$ cat src/rtl/rng_health_pkg.sv
// -----------------------------------------------------------------------------
// rng_health_pkg
// Shared types and constants for the PUF randomness health-qualification path.
//   DEFAULT_BLOCK_N : bits per statistical-test block (must match the tests)
//   FAIL_RUN_W      : width of the consecutive-failure counter
//   MAX_TESTS       : widest pass vector the verdict struct can carry
//   verdict_t       : evaluated block verdict (ok flag + per-test fail mask)
// -----------------------------------------------------------------------------
package rng_health_pkg;

    localparam int DEFAULT_BLOCK_N = 20000;
    localparam int FAIL_RUN_W      = 8;
    localparam int MAX_TESTS       = 16;

    typedef struct packed {
        logic                 ok;
        logic [MAX_TESTS-1:0] mask;
    } verdict_t;

    // Unused test lanes are padded with 1 by the caller, so they can never
    // show up as failures and never spoil the ok flag.
    function automatic verdict_t eval_verdict(input logic [MAX_TESTS-1:0] pass_ext);
        verdict_t v;
        v.mask = ~pass_ext;
        v.ok   = ~|v.mask;
        return v;
    endfunction

    function automatic logic [FAIL_RUN_W-1:0] sat_inc(input logic [FAIL_RUN_W-1:0] x);
        return (&x) ? x : x + 1'b1;
    endfunction

endpackage

$ cat src/rtl/rng_word_packer.sv
// -----------------------------------------------------------------------------
// rng_word_packer
// Packs a serial bit stream LSB-first into W-bit words and presents them on a
// single-entry valid/ready holding register. Completed words are discarded
// while keep is low; a completed word that finds the holding register occupied
// (and not being accepted) is dropped and sets the sticky overrun flag.
// Ports:
//   clk, rst (sync, active-high)
//   bit_in    : one raw bit per cycle
//   keep      : source qualified healthy; completed words are offered only then
//   out_data  : held word, stable while out_valid && !out_ready
//   out_valid : holding register full
//   out_ready : downstream accepts on the edge where out_valid && out_ready
//   overrun   : sticky, a completed word was lost to a full holding register
// -----------------------------------------------------------------------------
module rng_word_packer #(
    parameter int W = 32
) (
    input  logic         clk,
    input  logic         rst,
    input  logic         bit_in,
    input  logic         keep,
    output logic [W-1:0] out_data,
    output logic         out_valid,
    input  logic         out_ready,
    output logic         overrun
);

    localparam int PW = $clog2(W);

    logic [PW-1:0] bit_cnt;
    logic [W-2:0]  shreg;      // the W-1 bits received before the current one
    logic [W-1:0]  word_next;  // word as it would look if completed this edge
    logic          word_done;
    logic          accept;
    logic          can_load;

    assign word_next = {bit_in, shreg};
    assign word_done = (bit_cnt == PW'(W - 1));
    assign accept    = out_valid && out_ready;
    // An accept on this edge frees the slot, so load and accept can coincide.
    assign can_load  = !out_valid || out_ready;

    // NOTE: sequential state is written with non-blocking assignments only, so
    // every flop samples pre-edge values regardless of statement order.
    always_ff @(posedge clk) begin
        if (rst) begin
            bit_cnt   <= '0;
            shreg     <= '0;
            out_data  <= '0;
            out_valid <= 1'b0;
            overrun   <= 1'b0;
        end else begin
            bit_cnt <= word_done ? '0 : bit_cnt + 1'b1;
            shreg   <= word_next[W-1:1];

            if (word_done && keep && can_load) begin
                out_data  <= word_next;
                out_valid <= 1'b1;
            end else begin
                if (accept) begin
                    out_valid <= 1'b0;
                end
                // Reaching here with a kept word means the slot was full and
                // not draining.
                if (word_done && keep) begin
                    overrun <= 1'b1;
                end
            end
        end
    end

endmodule

$ cat src/rtl/rng_block_qualifier.sv
// -----------------------------------------------------------------------------
// rng_block_qualifier
// Downstream stage of the PUF randomness test bank. Mirrors the tests' N-bit
// block framing, samples their pass levels VERDICT_LAT cycles after each
// block's last bit, tracks consecutive failures with a sticky alarm, and
// releases packed raw words only while the source is qualified healthy.
//
// Build option: define RNG_QUAL_STATS_EN to add the blocks_total /
// blocks_failed evaluated-verdict counters (cleared by rst only).
//
// Ports:
//   clk, rst        : clock, synchronous active-high reset
//   rand_bit        : raw bit, one per cycle (same stream the tests see)
//   pass            : per-test pass levels
//   alarm_clr       : clears alarm and fail_run
//   verdict_valid   : one-cycle strobe per evaluated block
//   verdict_ok      : last sampled pass vector was all ones
//   fail_mask       : inverted last sampled pass vector
//   fail_run        : consecutive failed verdicts, saturating at 255
//   alarm           : sticky health alarm
//   out_data/out_valid/out_ready : packed-word handshake
//   overrun         : sticky, a completed word was dropped
//   blocks_total, blocks_failed  : (RNG_QUAL_STATS_EN only) saturating counts
// -----------------------------------------------------------------------------
module rng_block_qualifier
    import rng_health_pkg::*;
#(
    parameter int N             = DEFAULT_BLOCK_N,
    parameter int NUM_TESTS     = 3,
    parameter int VERDICT_LAT   = 3,
    parameter int MAX_FAIL      = 3,
    parameter int WARMUP_BLOCKS = 1,
    parameter int W             = 32
) (
    input  logic                  clk,
    input  logic                  rst,
    input  logic                  rand_bit,
    input  logic [NUM_TESTS-1:0]  pass,
    input  logic                  alarm_clr,
    output logic                  verdict_valid,
    output logic                  verdict_ok,
    output logic [NUM_TESTS-1:0]  fail_mask,
    output logic [FAIL_RUN_W-1:0] fail_run,
    output logic                  alarm,
    output logic [W-1:0]          out_data,
    output logic                  out_valid,
    input  logic                  out_ready,
    output logic                  overrun
`ifdef RNG_QUAL_STATS_EN
    ,
    output logic [15:0]           blocks_total,
    output logic [15:0]           blocks_failed
`endif
);

    localparam int CW = $clog2(N);

    logic [CW-1:0]         bit_cnt;
    logic                  block_seen;   // at least one full block since reset
    logic [3:0]            warm_cnt;
    logic                  warm_done;
    logic                  sample;
    logic                  evaluate;
    logic [MAX_TESTS-1:0]  pass_ext;
    verdict_t              v_new;
    verdict_t              verdict_q;
    logic [FAIL_RUN_W-1:0] run_inc;
    logic                  alarm_set;
    logic                  healthy;

    // NOTE: every variable assigned in always_comb gets a full default first,
    // so no path can leave it unassigned and infer a latch.
    always_comb begin
        pass_ext                = '1;
        pass_ext[NUM_TESTS-1:0] = pass;
    end

    assign v_new = eval_verdict(pass_ext);

    // VERDICT_LAT < N, so the sample edge always falls at bit VERDICT_LAT-1 of
    // the following block; block_seen suppresses that point in the very first
    // block, which has no predecessor.
    assign sample    = block_seen && (bit_cnt == CW'(VERDICT_LAT - 1));
    assign warm_done = (warm_cnt == 4'(WARMUP_BLOCKS));
    assign evaluate  = sample && warm_done;

    assign run_inc   = sat_inc(fail_run);
    assign alarm_set = !v_new.ok && (run_inc >= FAIL_RUN_W'(MAX_FAIL));

    assign healthy    = warm_done && verdict_q.ok && !alarm;
    assign verdict_ok = verdict_q.ok;
    assign fail_mask  = NUM_TESTS'(verdict_q.mask);

    // NOTE: only control and status registers exist here, and all of them are
    // reset; the packer's data path is cleared too so out_data reads 0 out of reset.
    always_ff @(posedge clk) begin
        if (rst) begin
            bit_cnt       <= '0;
            block_seen    <= 1'b0;
            warm_cnt      <= '0;
            verdict_valid <= 1'b0;
            verdict_q     <= '0;
            fail_run      <= '0;
            alarm         <= 1'b0;
        end else begin
            bit_cnt <= (bit_cnt == CW'(N - 1)) ? '0 : bit_cnt + 1'b1;
            if (bit_cnt == CW'(N - 1)) begin
                block_seen <= 1'b1;
            end

            verdict_valid <= evaluate;

            // Warm-up verdicts are swallowed without touching health state.
            if (sample && !warm_done) begin
                warm_cnt <= warm_cnt + 1'b1;
            end

            if (evaluate) begin
                verdict_q <= v_new;
                if (v_new.ok) begin
                    fail_run <= '0;
                    if (alarm_clr) begin
                        alarm <= 1'b0;
                    end
                end else if (alarm_set) begin
                    // An alarm-setting verdict beats a coincident clear.
                    fail_run <= run_inc;
                    alarm    <= 1'b1;
                end else if (alarm_clr) begin
                    fail_run <= '0;
                    alarm    <= 1'b0;
                end else begin
                    fail_run <= run_inc;
                end
            end else if (alarm_clr) begin
                fail_run <= '0;
                alarm    <= 1'b0;
            end
        end
    end

`ifdef RNG_QUAL_STATS_EN
    always_ff @(posedge clk) begin
        if (rst) begin
            blocks_total  <= '0;
            blocks_failed <= '0;
        end else if (evaluate) begin
            if (~&blocks_total) begin
                blocks_total <= blocks_total + 16'd1;
            end
            if (!v_new.ok && ~&blocks_failed) begin
                blocks_failed <= blocks_failed + 16'd1;
            end
        end
    end
`endif

    rng_word_packer #(
        .W (W)
    ) u_packer (
        .clk       (clk),
        .rst       (rst),
        .bit_in    (rand_bit),
        .keep      (healthy),
        .out_data  (out_data),
        .out_valid (out_valid),
        .out_ready (out_ready),
        .overrun   (overrun)
    );

endmodule

$ cat config.mk
export PLATFORM = ihp-sg13g2
export DESIGN_NAME = rng_block_qualifier
export DESIGN_NICKNAME = d
export VERILOG_FILES = /design/src/rtl/rng_health_pkg.sv /design/src/rtl/rng_word_packer.sv /design/src/rtl/rng_block_qualifier.sv
export SDC_FILE = /design/constraint.sdc
export NUM_CORES = 1
export LEC_CHECK = 0
export ABC_AREA = 1
export BUFFER_PORTS_ARGS = -buffer_cell sg13g2_buf_2
export CORE_MARGIN = 20
export CORE_UTILIZATION = 52
export DETAILED_ROUTE_END_ITERATION = 8
export PLACE_DENSITY = 0.78
export SETUP_SLACK_MARGIN = 0.15
export SLEW_MARGIN = 15
export SYNTH_ARGS = -nofsm -noshare
export SYNTH_HDL_FRONTEND = slang
export SYNTH_HIERARCHICAL = 1
export SYNTH_SLANG_ARGS = --single-unit
$ cat constraint.sdc
create_clock -name clk -period 1.3 [get_ports clk]
set_clock_uncertainty 0.05 [all_clocks]
set_input_delay 0.325 -clock clk [delete_from_list [all_inputs] [get_ports clk]]
set_output_delay 0.325 -clock clk [all_outputs]
set_load 0.03 [all_outputs]
==> results.md, run 1 <==
- The placeable core region is 0.0159 sq mm.
- The library cell used most frequently in the layout, excluding fill and tap cells, is sg13g2_tiehi.
- The final critical-path share of the clock period is 105%.
- The combined global-route utilization of all metal layers is 7.40%.
- Traced cell by cell, the critical path runs through inv_1, nand2_2, nor3_2, nand2_2, buf_1, buf_2, nor3_2, nand4_1, nand2_2, nor2_2.
- The largest individual stage delay along the critical path comes from the cell sg13g2_dfrbpq_1.
- The synthesized cell area is 0.00847 sq mm.
- The maximum number of pins on one net before global-route repair is 17.
- The final count of negative-setup-slack endpoints is 18.
- The clock tree root driver cell is sg13g2_buf_4.
- The run finished, with violations left.
- The number of global-route vias before repair was 4072.
- The count of cells along the worst register-to-register path is 10.
- Hold is met by 0.0678 ns.
- The count of pins on the block boundary is 56.
- The count of input and output buffers is 55.
- For the pin with the worst max-slew slack, the measured transition is 0.248 ns.
- The highest ir drop seen on vdd is 5.42 mV.
- Compared with the post-synthesis result, the final layout area differs by 35.4%.
- The H-tree level count is 4.
- Summed over all layers, the global routing overflow is 0.
- The number of library cell types mapped by synthesis is 24.
- The final antenna-violating net count is 0.
- Each instance of the synthesized netlist takes up on average 16.3 sq um.
- The critical path contains buffers and inverters numbering 3 combined.
- The initial utilization of the core area, before any placement, comes to 53.4%.
- Tracing the worst setup path back leads to its startpoint at bit_cnt[5].
- The type of the tightest min-delay check is in -> reg.
- The final antenna diode count is 0.
- The count of final max-slew check failures is 0.
- The top cell types in the final layout, fill and taps aside, are sg13g2_tiehi, sg13g2_dfrbpq_1, sg13g2_buf_1.
- The routed wire length on Metal4 is 843 microns.
- The critical path runs through a total of 10 cells.
- The Metal3 wirelength from detailed routing is 6.27 mm.
- For the worst-skew pair, the clock arrives at the later sink with an insertion delay of 0.34 ns.
- The die span in x is 168 microns.
- Power comes to 6.30 mW.
- The maximum single-stage delay on the critical path is 0.22 ns.
- The max-fanout violation count is 1.
- Timing would allow up to 729 MHz.
- In this run the critical register-to-register path is captured at warm_cnt[3].
- Clock-pin slew was measured on the worst setup and hold paths at 0.04 ns.
- The sink count of the clock tree is 104.
- The critical path is of the reg -> reg type.
- Cells fill 72.3% of the core in the end.
- In the routed design, unresolved DRC markers number 0.
- The final weighted congestion in routability-driven placement is 0.526.
- Counting every instance in the synthesized netlist gives 520.
- The first-pass iteration count of the detailed router is 5.
- The DRC marker count from the first detailed-route iteration is 195.
- The routed length on Metal2 is 8.91 mm.
- The type of element capturing the critical path is a register.
- The max-cap violation count is 0.
- After floorplanning, the core was divided into 33 placement rows.
- Setup repair after global routing could not meet its margin everywhere.
- The first global-routing pass estimated 24.2 mm of wire.
- For flop-to-flop paths, the worst setup slack is -0.07 ns.
- The clock passes through at most 2 buffers.
- The power per cell area is 550 mW/mm^2.
- The relative max-transition margin is 90.1%.
- The net total in the final layout is 782.
- The critical path ends at warm_cnt[3].
- The startpoint identified for the worst register-to-register timing path is bit_cnt[5].
- Across all setup checks in the final design, the least slack found is -0.0712 ns.
- Detailed placement finished with a half-perimeter wire length of 10.6 mm.
- After detailed routing, the total wire length is 16.1 mm.
- In the final layout, the share of cells above drive strength 1 is 26.3%.
- The largest fanout on the critical path is 4.
- The type of origin of the critical path is a register.
- Data arrives at the worst endpoint at 1.55 ns.
- The CTS tree is built.
- Summed over all failing endpoints, the final setup total negative slack is -0.279 ns.
- The initial antenna violation count is 0.
- The data required time of the worst path is 1.48 ns.
- The number of hold violations in the final report was 0.
- Buffers inserted during clock tree synthesis total 17.
- Counting I/O delays and the setup requirement, the final critical path takes 1.37 ns.
- The floorplan step defined a die boundary enclosing 0.0281 sq mm.
- The overall via count from detail_route is 4112.
- Sequential cells were found to cover 60.2% of the synthesized design area.
- In this design, the critical path's most frequently occurring cell is sg13g2_nand2_2.
- Dividing the detail-routed wire length by the instance count gives 20.4 microns.
- From bottom edge to top edge, the die measures 168 microns.
- The detail-routed via count per cell is 5.22.
- The checks that failed: fanout limit, setup timing.
- The register bit total from synthesis is 104.
- In this design, the largest share of critical-path delay is due to simple AND/OR/NAND/NOR gates.
- The flow inserted 0 tap cells.
- The count of warnings emitted by yosys is 4.
- The static leakage is 352 nW.
[report_power, final]
group / total, mW / internal (mW) / switching, mW
clock network: 1.81 / 1.01 / 0.798
registers: 4.35 / 4.35 / 0.00773
logic: 0.143 / 0.0392 / 0.103
[timing repair]
action                                  in CTS  in global routing
resized for setup                           48                 78
endpoints found under the hold margin        0                  0
hold buffers                                 0                  0
setup buffers                               37                 16
endpoints found under the setup margin      57                 67
pin swaps                                   26                 27
[sequential cells by signal, indices dropped and copies added, names as in the netlist]
signal,flops
u_packer/shreg,31
fail_mask,3
warm_cnt,4
alarm,1
verdict_valid,1
u_packer/out_valid,1
verdict_ok,1
u_packer/bit_cnt,5
u_packer/overrun,1
fail_run,8
u_packer/out_data,32
block_seen,1
bit_cnt,15
[worst min-delay path by stage]
stage	start	endpoint	depth (start not counted)
3_5_place_dp	u_packer/shreg[20]	u_packer/shreg[19]	2
2_1_floorplan	u_packer/shreg[1]	u_packer/shreg[0]	2
6_report	pass[1]	fail_mask[1]	2
5_1_grt	pass[2]	fail_mask[2]	2
4_1_cts	pass[2]	fail_mask[2]	2
3_3_place_gp	u_packer/shreg[30]	u_packer/shreg[29]	2
[layer usage]
layer / vias up / part of all wire, % / track usage (%)
Metal5: - / 0.19 / 0
Metal4: 5 / 5.3 / 0.195
Metal3: 137 / 39 / 10.9
Metal2: 1806 / 55 / 19.6
Metal1: 2164 / - / -
[logic make-up after synthesis]
| group | share of synthesized area [%] |
|---|---|
| AOI/OAI and AO/OA | 3.02 |
| xor gates and xnor gates | 0.343 |
| buffers and inverters | 6.71 |
| DFF | 60.2 |
| other | 0.171 |
| and+or+nand+nor | 29.6 |
[area by class of cell]
cell class,count,area [sq um]
tie,104,755
inverter,71,428
clock buffer,24,443
fill,692,4400
sequential,104,5140
multi-input combinational,319,3080
timing repair buffer,157,1570
clock inverter,8,43.5
[cells in the mapped netlist]
master / instances / area share, %
sg13g2_buf_2: 3 / 0.32
sg13g2_nor2b_1: 34 / 3.6
sg13g2_dfrbpq_1: 104 / 60
sg13g2_nor2_1: 65 / 5.6
sg13g2_buf_1: 21 / 1.8
sg13g2_nand3_1: 9 / 0.96
sg13g2_nor4_1: 3 / 0.39
sg13g2_nor2_2: 3 / 0.39
sg13g2_nor3_2: 3 / 0.58
sg13g2_nor3_1: 25 / 2.7
sg13g2_and2_1: 1 / 0.11
sg13g2_nor2b_2: 1 / 0.15
sg13g2_a22oi_1: 1 / 0.13
sg13g2_nand4_1: 41 / 5.3
sg13g2_nand2_1: 66 / 5.7
sg13g2_nand3b_1: 1 / 0.15
sg13g2_tiehi: 2 / 0.17
sg13g2_inv_2: 1 / 0.086
sg13g2_o21ai_1: 5 / 0.54
sg13g2_xnor2_1: 2 / 0.34
sg13g2_inv_1: 70 / 4.5
sg13g2_nand2b_1: 35 / 3.7
sg13g2_and3_1: 2 / 0.30
sg13g2_a21oi_1: 22 / 2.4
[stage by stage]
stage	instance area [sq um]	instances	setup WS (ns)
after floorplan	9330	622	0.0674
after global placement	10000	702	0.0434
after detailed placement	10000	702	-0.00873
after CTS	10900	771	0.0680
after global routing	11500	787	-0.139
final	11500	787	-0.0712
Note: power is estimated with default switching activity, not from simulation.
==> run 2: changes to the inputs <==
REMOVE_ABC_BUFFERS = 1   (was unset)
==> results.md, run 2 (synthesis results as in run 1) <==
- In this run the cell area measured after placement is 0.0100 sq mm.
- The full die area is 0.0281 sq mm.
- Leaving out fill and tap cells, the most frequent cells in the layout are sg13g2_tiehi, sg13g2_dfrbpq_1, sg13g2_buf_2.
- The Metal4 layer usage reported by global route is 0.195%.
- Routability-driven placement finished with a final weighted congestion of 0.511.
- The die height is 168 microns.
- The kind of cell with the highest combined delay along the critical path is simple AND/OR/NAND/NOR gates.
- The type of the tightest min-delay check is in -> reg.
- Ranked by flip-flop count, first place goes to u_packer/out_data.
- The clock drives 104 sinks.
- The most crowded layer after global routing is Metal2.
- TritonCTS built the clock tree.
- The count of buffer and inverter cells on the critical path is 3.
- The data required time of the worst path is 1.47 ns.
- The count of pins on the block boundary is 56.
- The power per cell area is 540 mW/mm^2.
- The Metal3 layer usage reported by global route is 11.0%.
- The combined global-route utilization of all metal layers is 7.66%.
- Sequential cells burn 69.9% of the power.
- Setup repair after global routing could not meet its margin everywhere.
- The startpoint identified for the worst hold timing path is pass[1].
- The clock tree root driver cell is sg13g2_buf_4.
- The net total in the final layout is 796.
- The floorplan step set the die width to 168 microns.
- 0 antenna diodes ended up in the layout.
- Summed over all nets, the half-perimeter wirelength after detailed placement is 11.0 mm.
- The initial antenna violation count is 0.
- The max-fanout violation count came to 1.
- The filler cells instantiated in the layout total 718.
- The number of cells on the worst reg-to-reg path is 9.
- The post-cts hold buffer count is 0.
- Summing all flip-flop and latch instances after layout gives 0.00513 sq mm.
- No sink is reached through more buffers than the 2 on the longest clock path.
- The flow inserted 0 tap cells.
- After detailed routing, the number of remaining DRC violations is 0.
- The count of input and output buffers is 55.
- The placeable core region is 0.0159 sq mm.
- The flow ran to the end, but the final reports show violations.
- The maximum single-stage delay on the critical path is 0.20 ns.
- Counting I/O delays and the setup requirement, the final critical path takes 1.33 ns.
- Once the floorplan was initialized, standard cells occupied 53.4% of the core.
- STA classifies the critical path endpoint as a register.
- The Metal2 routing resource usage after global routing is 20.7%.
- The maximum number of pins on one net before global-route repair is 17.
- The setup slack after layout is -0.0281 ns.
- The clock slew at the register clock pins of the worst setup and hold paths is 0.04 ns.
- The count of final max-slew check failures is 0.
- After detailed routing, the number of vias per cell comes to 5.28.
- Setup violations remaining at the end of the flow were counted as 4.
- The critical register-to-register path endpoint is warm_cnt[2].
- The maximum clock frequency is 753 MHz.
- The net switching fraction of the power is 14.3%.
- The routed wire length per instance is 21.2 microns.
- The later-pin clock latency in the skew report is 0.34 ns.
- The library cell used most frequently in the layout, excluding fill and tap cells, is sg13g2_tiehi.
- The DRC marker count from the first detailed-route iteration is 248.
- For this design the total switching power over the nets is 893 uW.
- The tool flagged a number of max-cap violations equal to 0.
- The dominant cell type by count on the critical path is sg13g2_nor3_2.
- The floorplan has 33 rows.
- The overall via count from detail_route is 4189.
- The type of origin of the critical path is a register.
- The slack of the worst reg-to-reg path is -0.03 ns.
- The worst-margin pin slew is 0.251 ns.
- The data arrival time of the critical path is 1.50 ns.
- The number of global-route vias before repair was 4082.
- Cell internal power was estimated by the tool at 5.33 mW.
- The worst register-to-register path begins at bit_cnt[0].
- The number of hold violations in the final report is 0.
- The share of layout cells above drive strength 1 is 27.0%.
- Once layout is complete, the utilization of the core stands at 72.7%.
- The largest fanout on the critical path is 4.
- The critical path is of the reg -> reg type.
- The final critical-path share of the clock period is 102%.
- Relative to the synthesized area, the layout overhead comes to 36.3%.
- The highest ir drop seen on vdd is 17.1 mV.
- The number of buffers added by the clock tree synthesis step is 17.
- The wire length after detailed routing is 16.8 mm.
- In the final layout, the registers with the most flip-flops are u_packer/out_data x32, u_packer/shreg x31, bit_cnt x15.
- On the critical path, the stage with the largest delay is an instance of sg13g2_dfrbpq_2.
- The area of the multi-input gates is 0.00309 sq mm.
- The H-tree was split into 4 levels.
- The global route total overflow is 0.
- For this design the static power due to leakage is 341 nW.
- The first detailed-routing pass took 4 iterations.
- The endpoint of the worst hold path is fail_mask[1].
- The checks that failed: fanout limit, setup timing.
- The relative max-transition margin is 90.0%.
- The post-route cell area is 0.0115 sq mm.
- Per report_power, the clock group accounts for 27.7% of the total.
- The final antenna-violating net count is 0.
- The wire length of the first global-routing pass is 25.0 mm.
- The signal on the critical path passes through inv_2, nand4_1, nor3_2, nand2_2, buf_2, nor3_2, and3_1, buf_2, nor3_2.
- The number of flip-flops under the largest register name is 32.
- The combinational cell fraction of total power is 2.4%.
- Along the worst hold path, the cell count comes to 2.
run 2: final cells by class:
cell class                      instances  share of cell area, %
Clock inverter                          8                  0.377
Timing Repair Buffer                  171                   14.8
Tie cell                              104                   6.54
Clock buffer                           17                   3.40
Inverter                               71                   3.60
Sequential cell                       104                   44.4
Multi-Input combinational cell        319                   26.8
run 2: worst max path at each step:
stage | depth (start not counted) | slack (ns) | end | startpoint
after floorplan | 6 | -1.81 | u_packer/out_data[0] | warm_cnt[1]
after CTS | 9 | 0.02 | u_packer/out_data[21] | warm_cnt[0]
after global routing | 9 | -0.11 | warm_cnt[2] | bit_cnt[0]
after global placement | 9 | -0.03 | u_packer/out_data[24] | warm_cnt[0]
final | 9 | -0.03 | warm_cnt[2] | bit_cnt[0]
after detailed placement | 9 | -0.08 | u_packer/out_data[23] | warm_cnt[0]
run 2: power groups by stage:
stage / combinational, mW / clock (mW) / sequential (mW)
2_1_floorplan: 0.0697 / 0 / 4.40
3_3_place_gp: 0.115 / 0 / 4.40
3_5_place_dp: 0.119 / 0 / 4.40
4_1_cts: 0.124 / 1.75 / 4.35
5_1_grt: 0.167 / 1.87 / 4.35
6_report: 0.147 / 1.73 / 4.35
run 2: timing repair:
action                                  CTS  global route
setup buffers                            34            17
endpoints found under the setup margin   68            73
resized for setup                        69            79
gates cloned                              0             0
pin swaps                                16            31
endpoints found under the hold margin     0             0
run 2: per-stage QoR:
stage               power (mW)  worst slack, ns  hold slack (ns)  instances  TNS (ns)
global route              6.39           -0.106           0.0420        794     -3.91
detailed placement        4.52          -0.0802            0.209        718     -1.37
global placement          4.51          -0.0288            0.203        718    -0.136
floorplan                 4.47            -1.81            0.198        598    -60.38
finish                    6.23          -0.0281           0.0699        794   -0.0672
CTS                       6.22           0.0212           0.0594        777         0
run 2: routing by layer:
metal,vias up,wire [microns]
Metal1,2182,-
Metal4,0,921
Metal5,-,0
Metal3,152,6470
Metal2,1855,9420
==> run 3: changes to the inputs <==
CORE_UTILIZATION = 50   (was 52)
PLACE_DENSITY = 0.75   (was 0.78)
==> results.md, run 3 (synthesis results as in run 1) <==
- After global routing the overflow that remains totals 0.
- The post-route cell area is 0.0115 sq mm.
- More flip-flops sit in one register than any other, and that register is u_packer/out_data.
- Data on the critical path is required at its endpoint by 1.46 ns.
- Entering global routing, the biggest net connects 17 pins.
- The residual DRC count is 0.
- The net total in the final layout is 800.
- The number of global-route vias before repair is 4063.
- The number of hold violations in the final report is 0.
- The CTS tree is built.
- The number of clock buffers added by TritonCTS is 17.
- In the final layout, the share of cells above drive strength 1 is 25.3%.
- The type of element capturing the critical path is a register.
- The number of placement rows is 33.
- The final antenna-violating net count is 0.
- CTS built an H-tree with a depth of 4.
- For this block, the via count after detailed routing is 4090.
- The worst-case IR drop observed on VDD is 11.0 mV.
- The library cell used most frequently in the layout, excluding fill and tap cells, is sg13g2_tiehi.
- In the layout the commonest cells are sg13g2_tiehi, sg13g2_dfrbpq_1, sg13g2_buf_1.
- The wire length after detailed routing is 16.2 mm.
- In the global route stage, overall resource usage came out at 7.43%.
- The largest fanout on the critical path is 4.
- The die is 170 microns wide.
- The count of final max-slew check failures is 0.
- The tree built by TritonCTS fans out to 104 sinks.
- Setup repair after global routing could not meet its margin everywhere.
- Setup violations remaining at the end of the flow were counted as 15.
- The final reports fail on fanout limit, setup timing.
- At the end of the flow the core is filled with cells to 71.2%.
- Input and output buffers added on the ports amount to 55.
- The maximum clock frequency is 719 MHz.
- The final critical-path share of the clock period is 107%.
- The global routing stage identified its most utilized layer as Metal2.
- From synthesis to final layout, the design area changed by 35.9%.
- The clock slew at the register clock pins of the worst setup and hold paths is 0.04 ns.
- Global routing consumed, on the Metal4 layer, 0.0318% of the routing resources.
- In this run the worst hold path is classified as in -> reg.
- The run finished, with violations left.
- The type of origin of the critical path is a register.
- The die height is 170 microns.
- The final HPWL from detailed placement is 11.0 mm.
- Once the floorplan was initialized, standard cells occupied 52.4% of the core.
- The clock tree root driver cell is sg13g2_buf_4.
- The placed standard-cell area is 0.0101 sq mm.
- Summed over all cells, the static leakage comes to 366 nW.
- The final antenna diode count is 0.
- The worst-margin pin slew is 0.298 ns.
- At the placement stage, the worst setup path has a slack of -0.0685 ns.
- The final weighted congestion in routability-driven placement is 0.511.
- The wire length of the first global-routing pass is 24.7 mm.
- The max-fanout violation count is 1.
- The detail-routed via count per cell is 5.13.
- The largest registers in the layout are u_packer/out_data x32, u_packer/shreg x31, bit_cnt x15.
- Final hold analysis gives a worst-case slack of 0.0789 ns.
- The later-pin clock latency in the skew report is 0.33 ns.
- The worst pin sits at a relative slew slack of 88.1%.
- The DRC marker count from the first detailed-route iteration is 250.
- Dividing the detail-routed wire length by the instance count gives 20.3 microns.
- Counting I/O delays and the setup requirement, the final critical path takes 1.39 ns.
- The Metal2 routing resource usage after global routing is 20.0%.
- The number of flip-flops under the largest register name is 32.
- The die covers 0.0289 sq mm.
- The Metal3 layer usage reported by global route is 10.8%.
- The data arrival time of the critical path is 1.55 ns.
- For this design the ratio of total power to cell area is 539 mW/mm^2.
- Max-cap violations in this run came to 0.
- The maximum count of clock buffers along a single path is 2.
- The count of pins on the block boundary is 56.
- The well-tap cell count is 0.
- The first-pass iteration count of the detailed router is 4.
- The core region is 0.0162 sq mm.
- In the post-route analysis, the smallest setup slack over all paths is -0.0914 ns.
- The critical path is of the reg -> reg type.
- The initial antenna violation count is 0.
run 3: power by group:
group	total [mW]	internal (mW)	switching, mW
Clock	1.71	0.947	0.766
Sequential	4.35	4.34	0.00823
Combinational	0.143	0.0396	0.103
Total	6.21	5.33	0.878
run 3: area by class of cell:
class,count,area [sq um]
flip-flops and latches,104,5120
fillers,731,4660
multi-input cells,319,3060
repair buffers,175,1730
tie cells,104,755
inverters,71,408
clock buffers,17,392
clock inverters,8,43.5
run 3: metal layers:
metal | routed length [microns] | vias to the layer above | share of wire [%]
Metal2 | 9250 | 1756 | 57
Metal3 | 6330 | 135 | 39
Metal1 | - | 2197 | -
Metal4 | 604 | 2 | 3.7
Metal5 | 16 | - | 0.099
run 3: worst paths after layout:
| path | from | end | slack [ns] | depth (start not counted) |
|---|---|---|---|---|
| min | pass[1] | fail_mask[1] | 0.08 | 2 |
| max reg2reg | bit_cnt[0] | warm_cnt[3] | -0.09 | 9 |
| min reg2reg | u_packer/shreg[16] | u_packer/shreg[15] | 0.21 | 2 |
| max | bit_cnt[0] | warm_cnt[3] | -0.09 | 9 |
run 3: per-stage QoR:
step / std cells / total power, mW / setup TNS, ns
global route: 798 / 6.37 / -3.57
global placement: 722 / 4.51 / -0.132
finish: 798 / 6.21 / -0.557
detailed placement: 722 / 4.52 / -1.22
floorplan: 598 / 4.47 / -60.38
CTS: 784 / 6.23 / 0
run 3: timing repair:
item / 4_1_cts / 5_1_grt
setup buffers: 37 / 14
pin swaps: 16 / 29
resized for setup: 50 / 78
hold buffers: 0 / 0
setup endpoints to repair: 62 / 74
run 3: critical path, cell delays in order (launching register included):
cell and delay (ns):
sg13g2_dfrbpq_2 0.20, sg13g2_inv_2 0.04, sg13g2_nand4_1 0.16, sg13g2_nor3_2 0.18
sg13g2_nand2_2 0.12, sg13g2_buf_1 0.10, sg13g2_nor3_2 0.14, sg13g2_and3_1 0.17
sg13g2_nor2_1 0.04, sg13g2_nor2_1 0.06
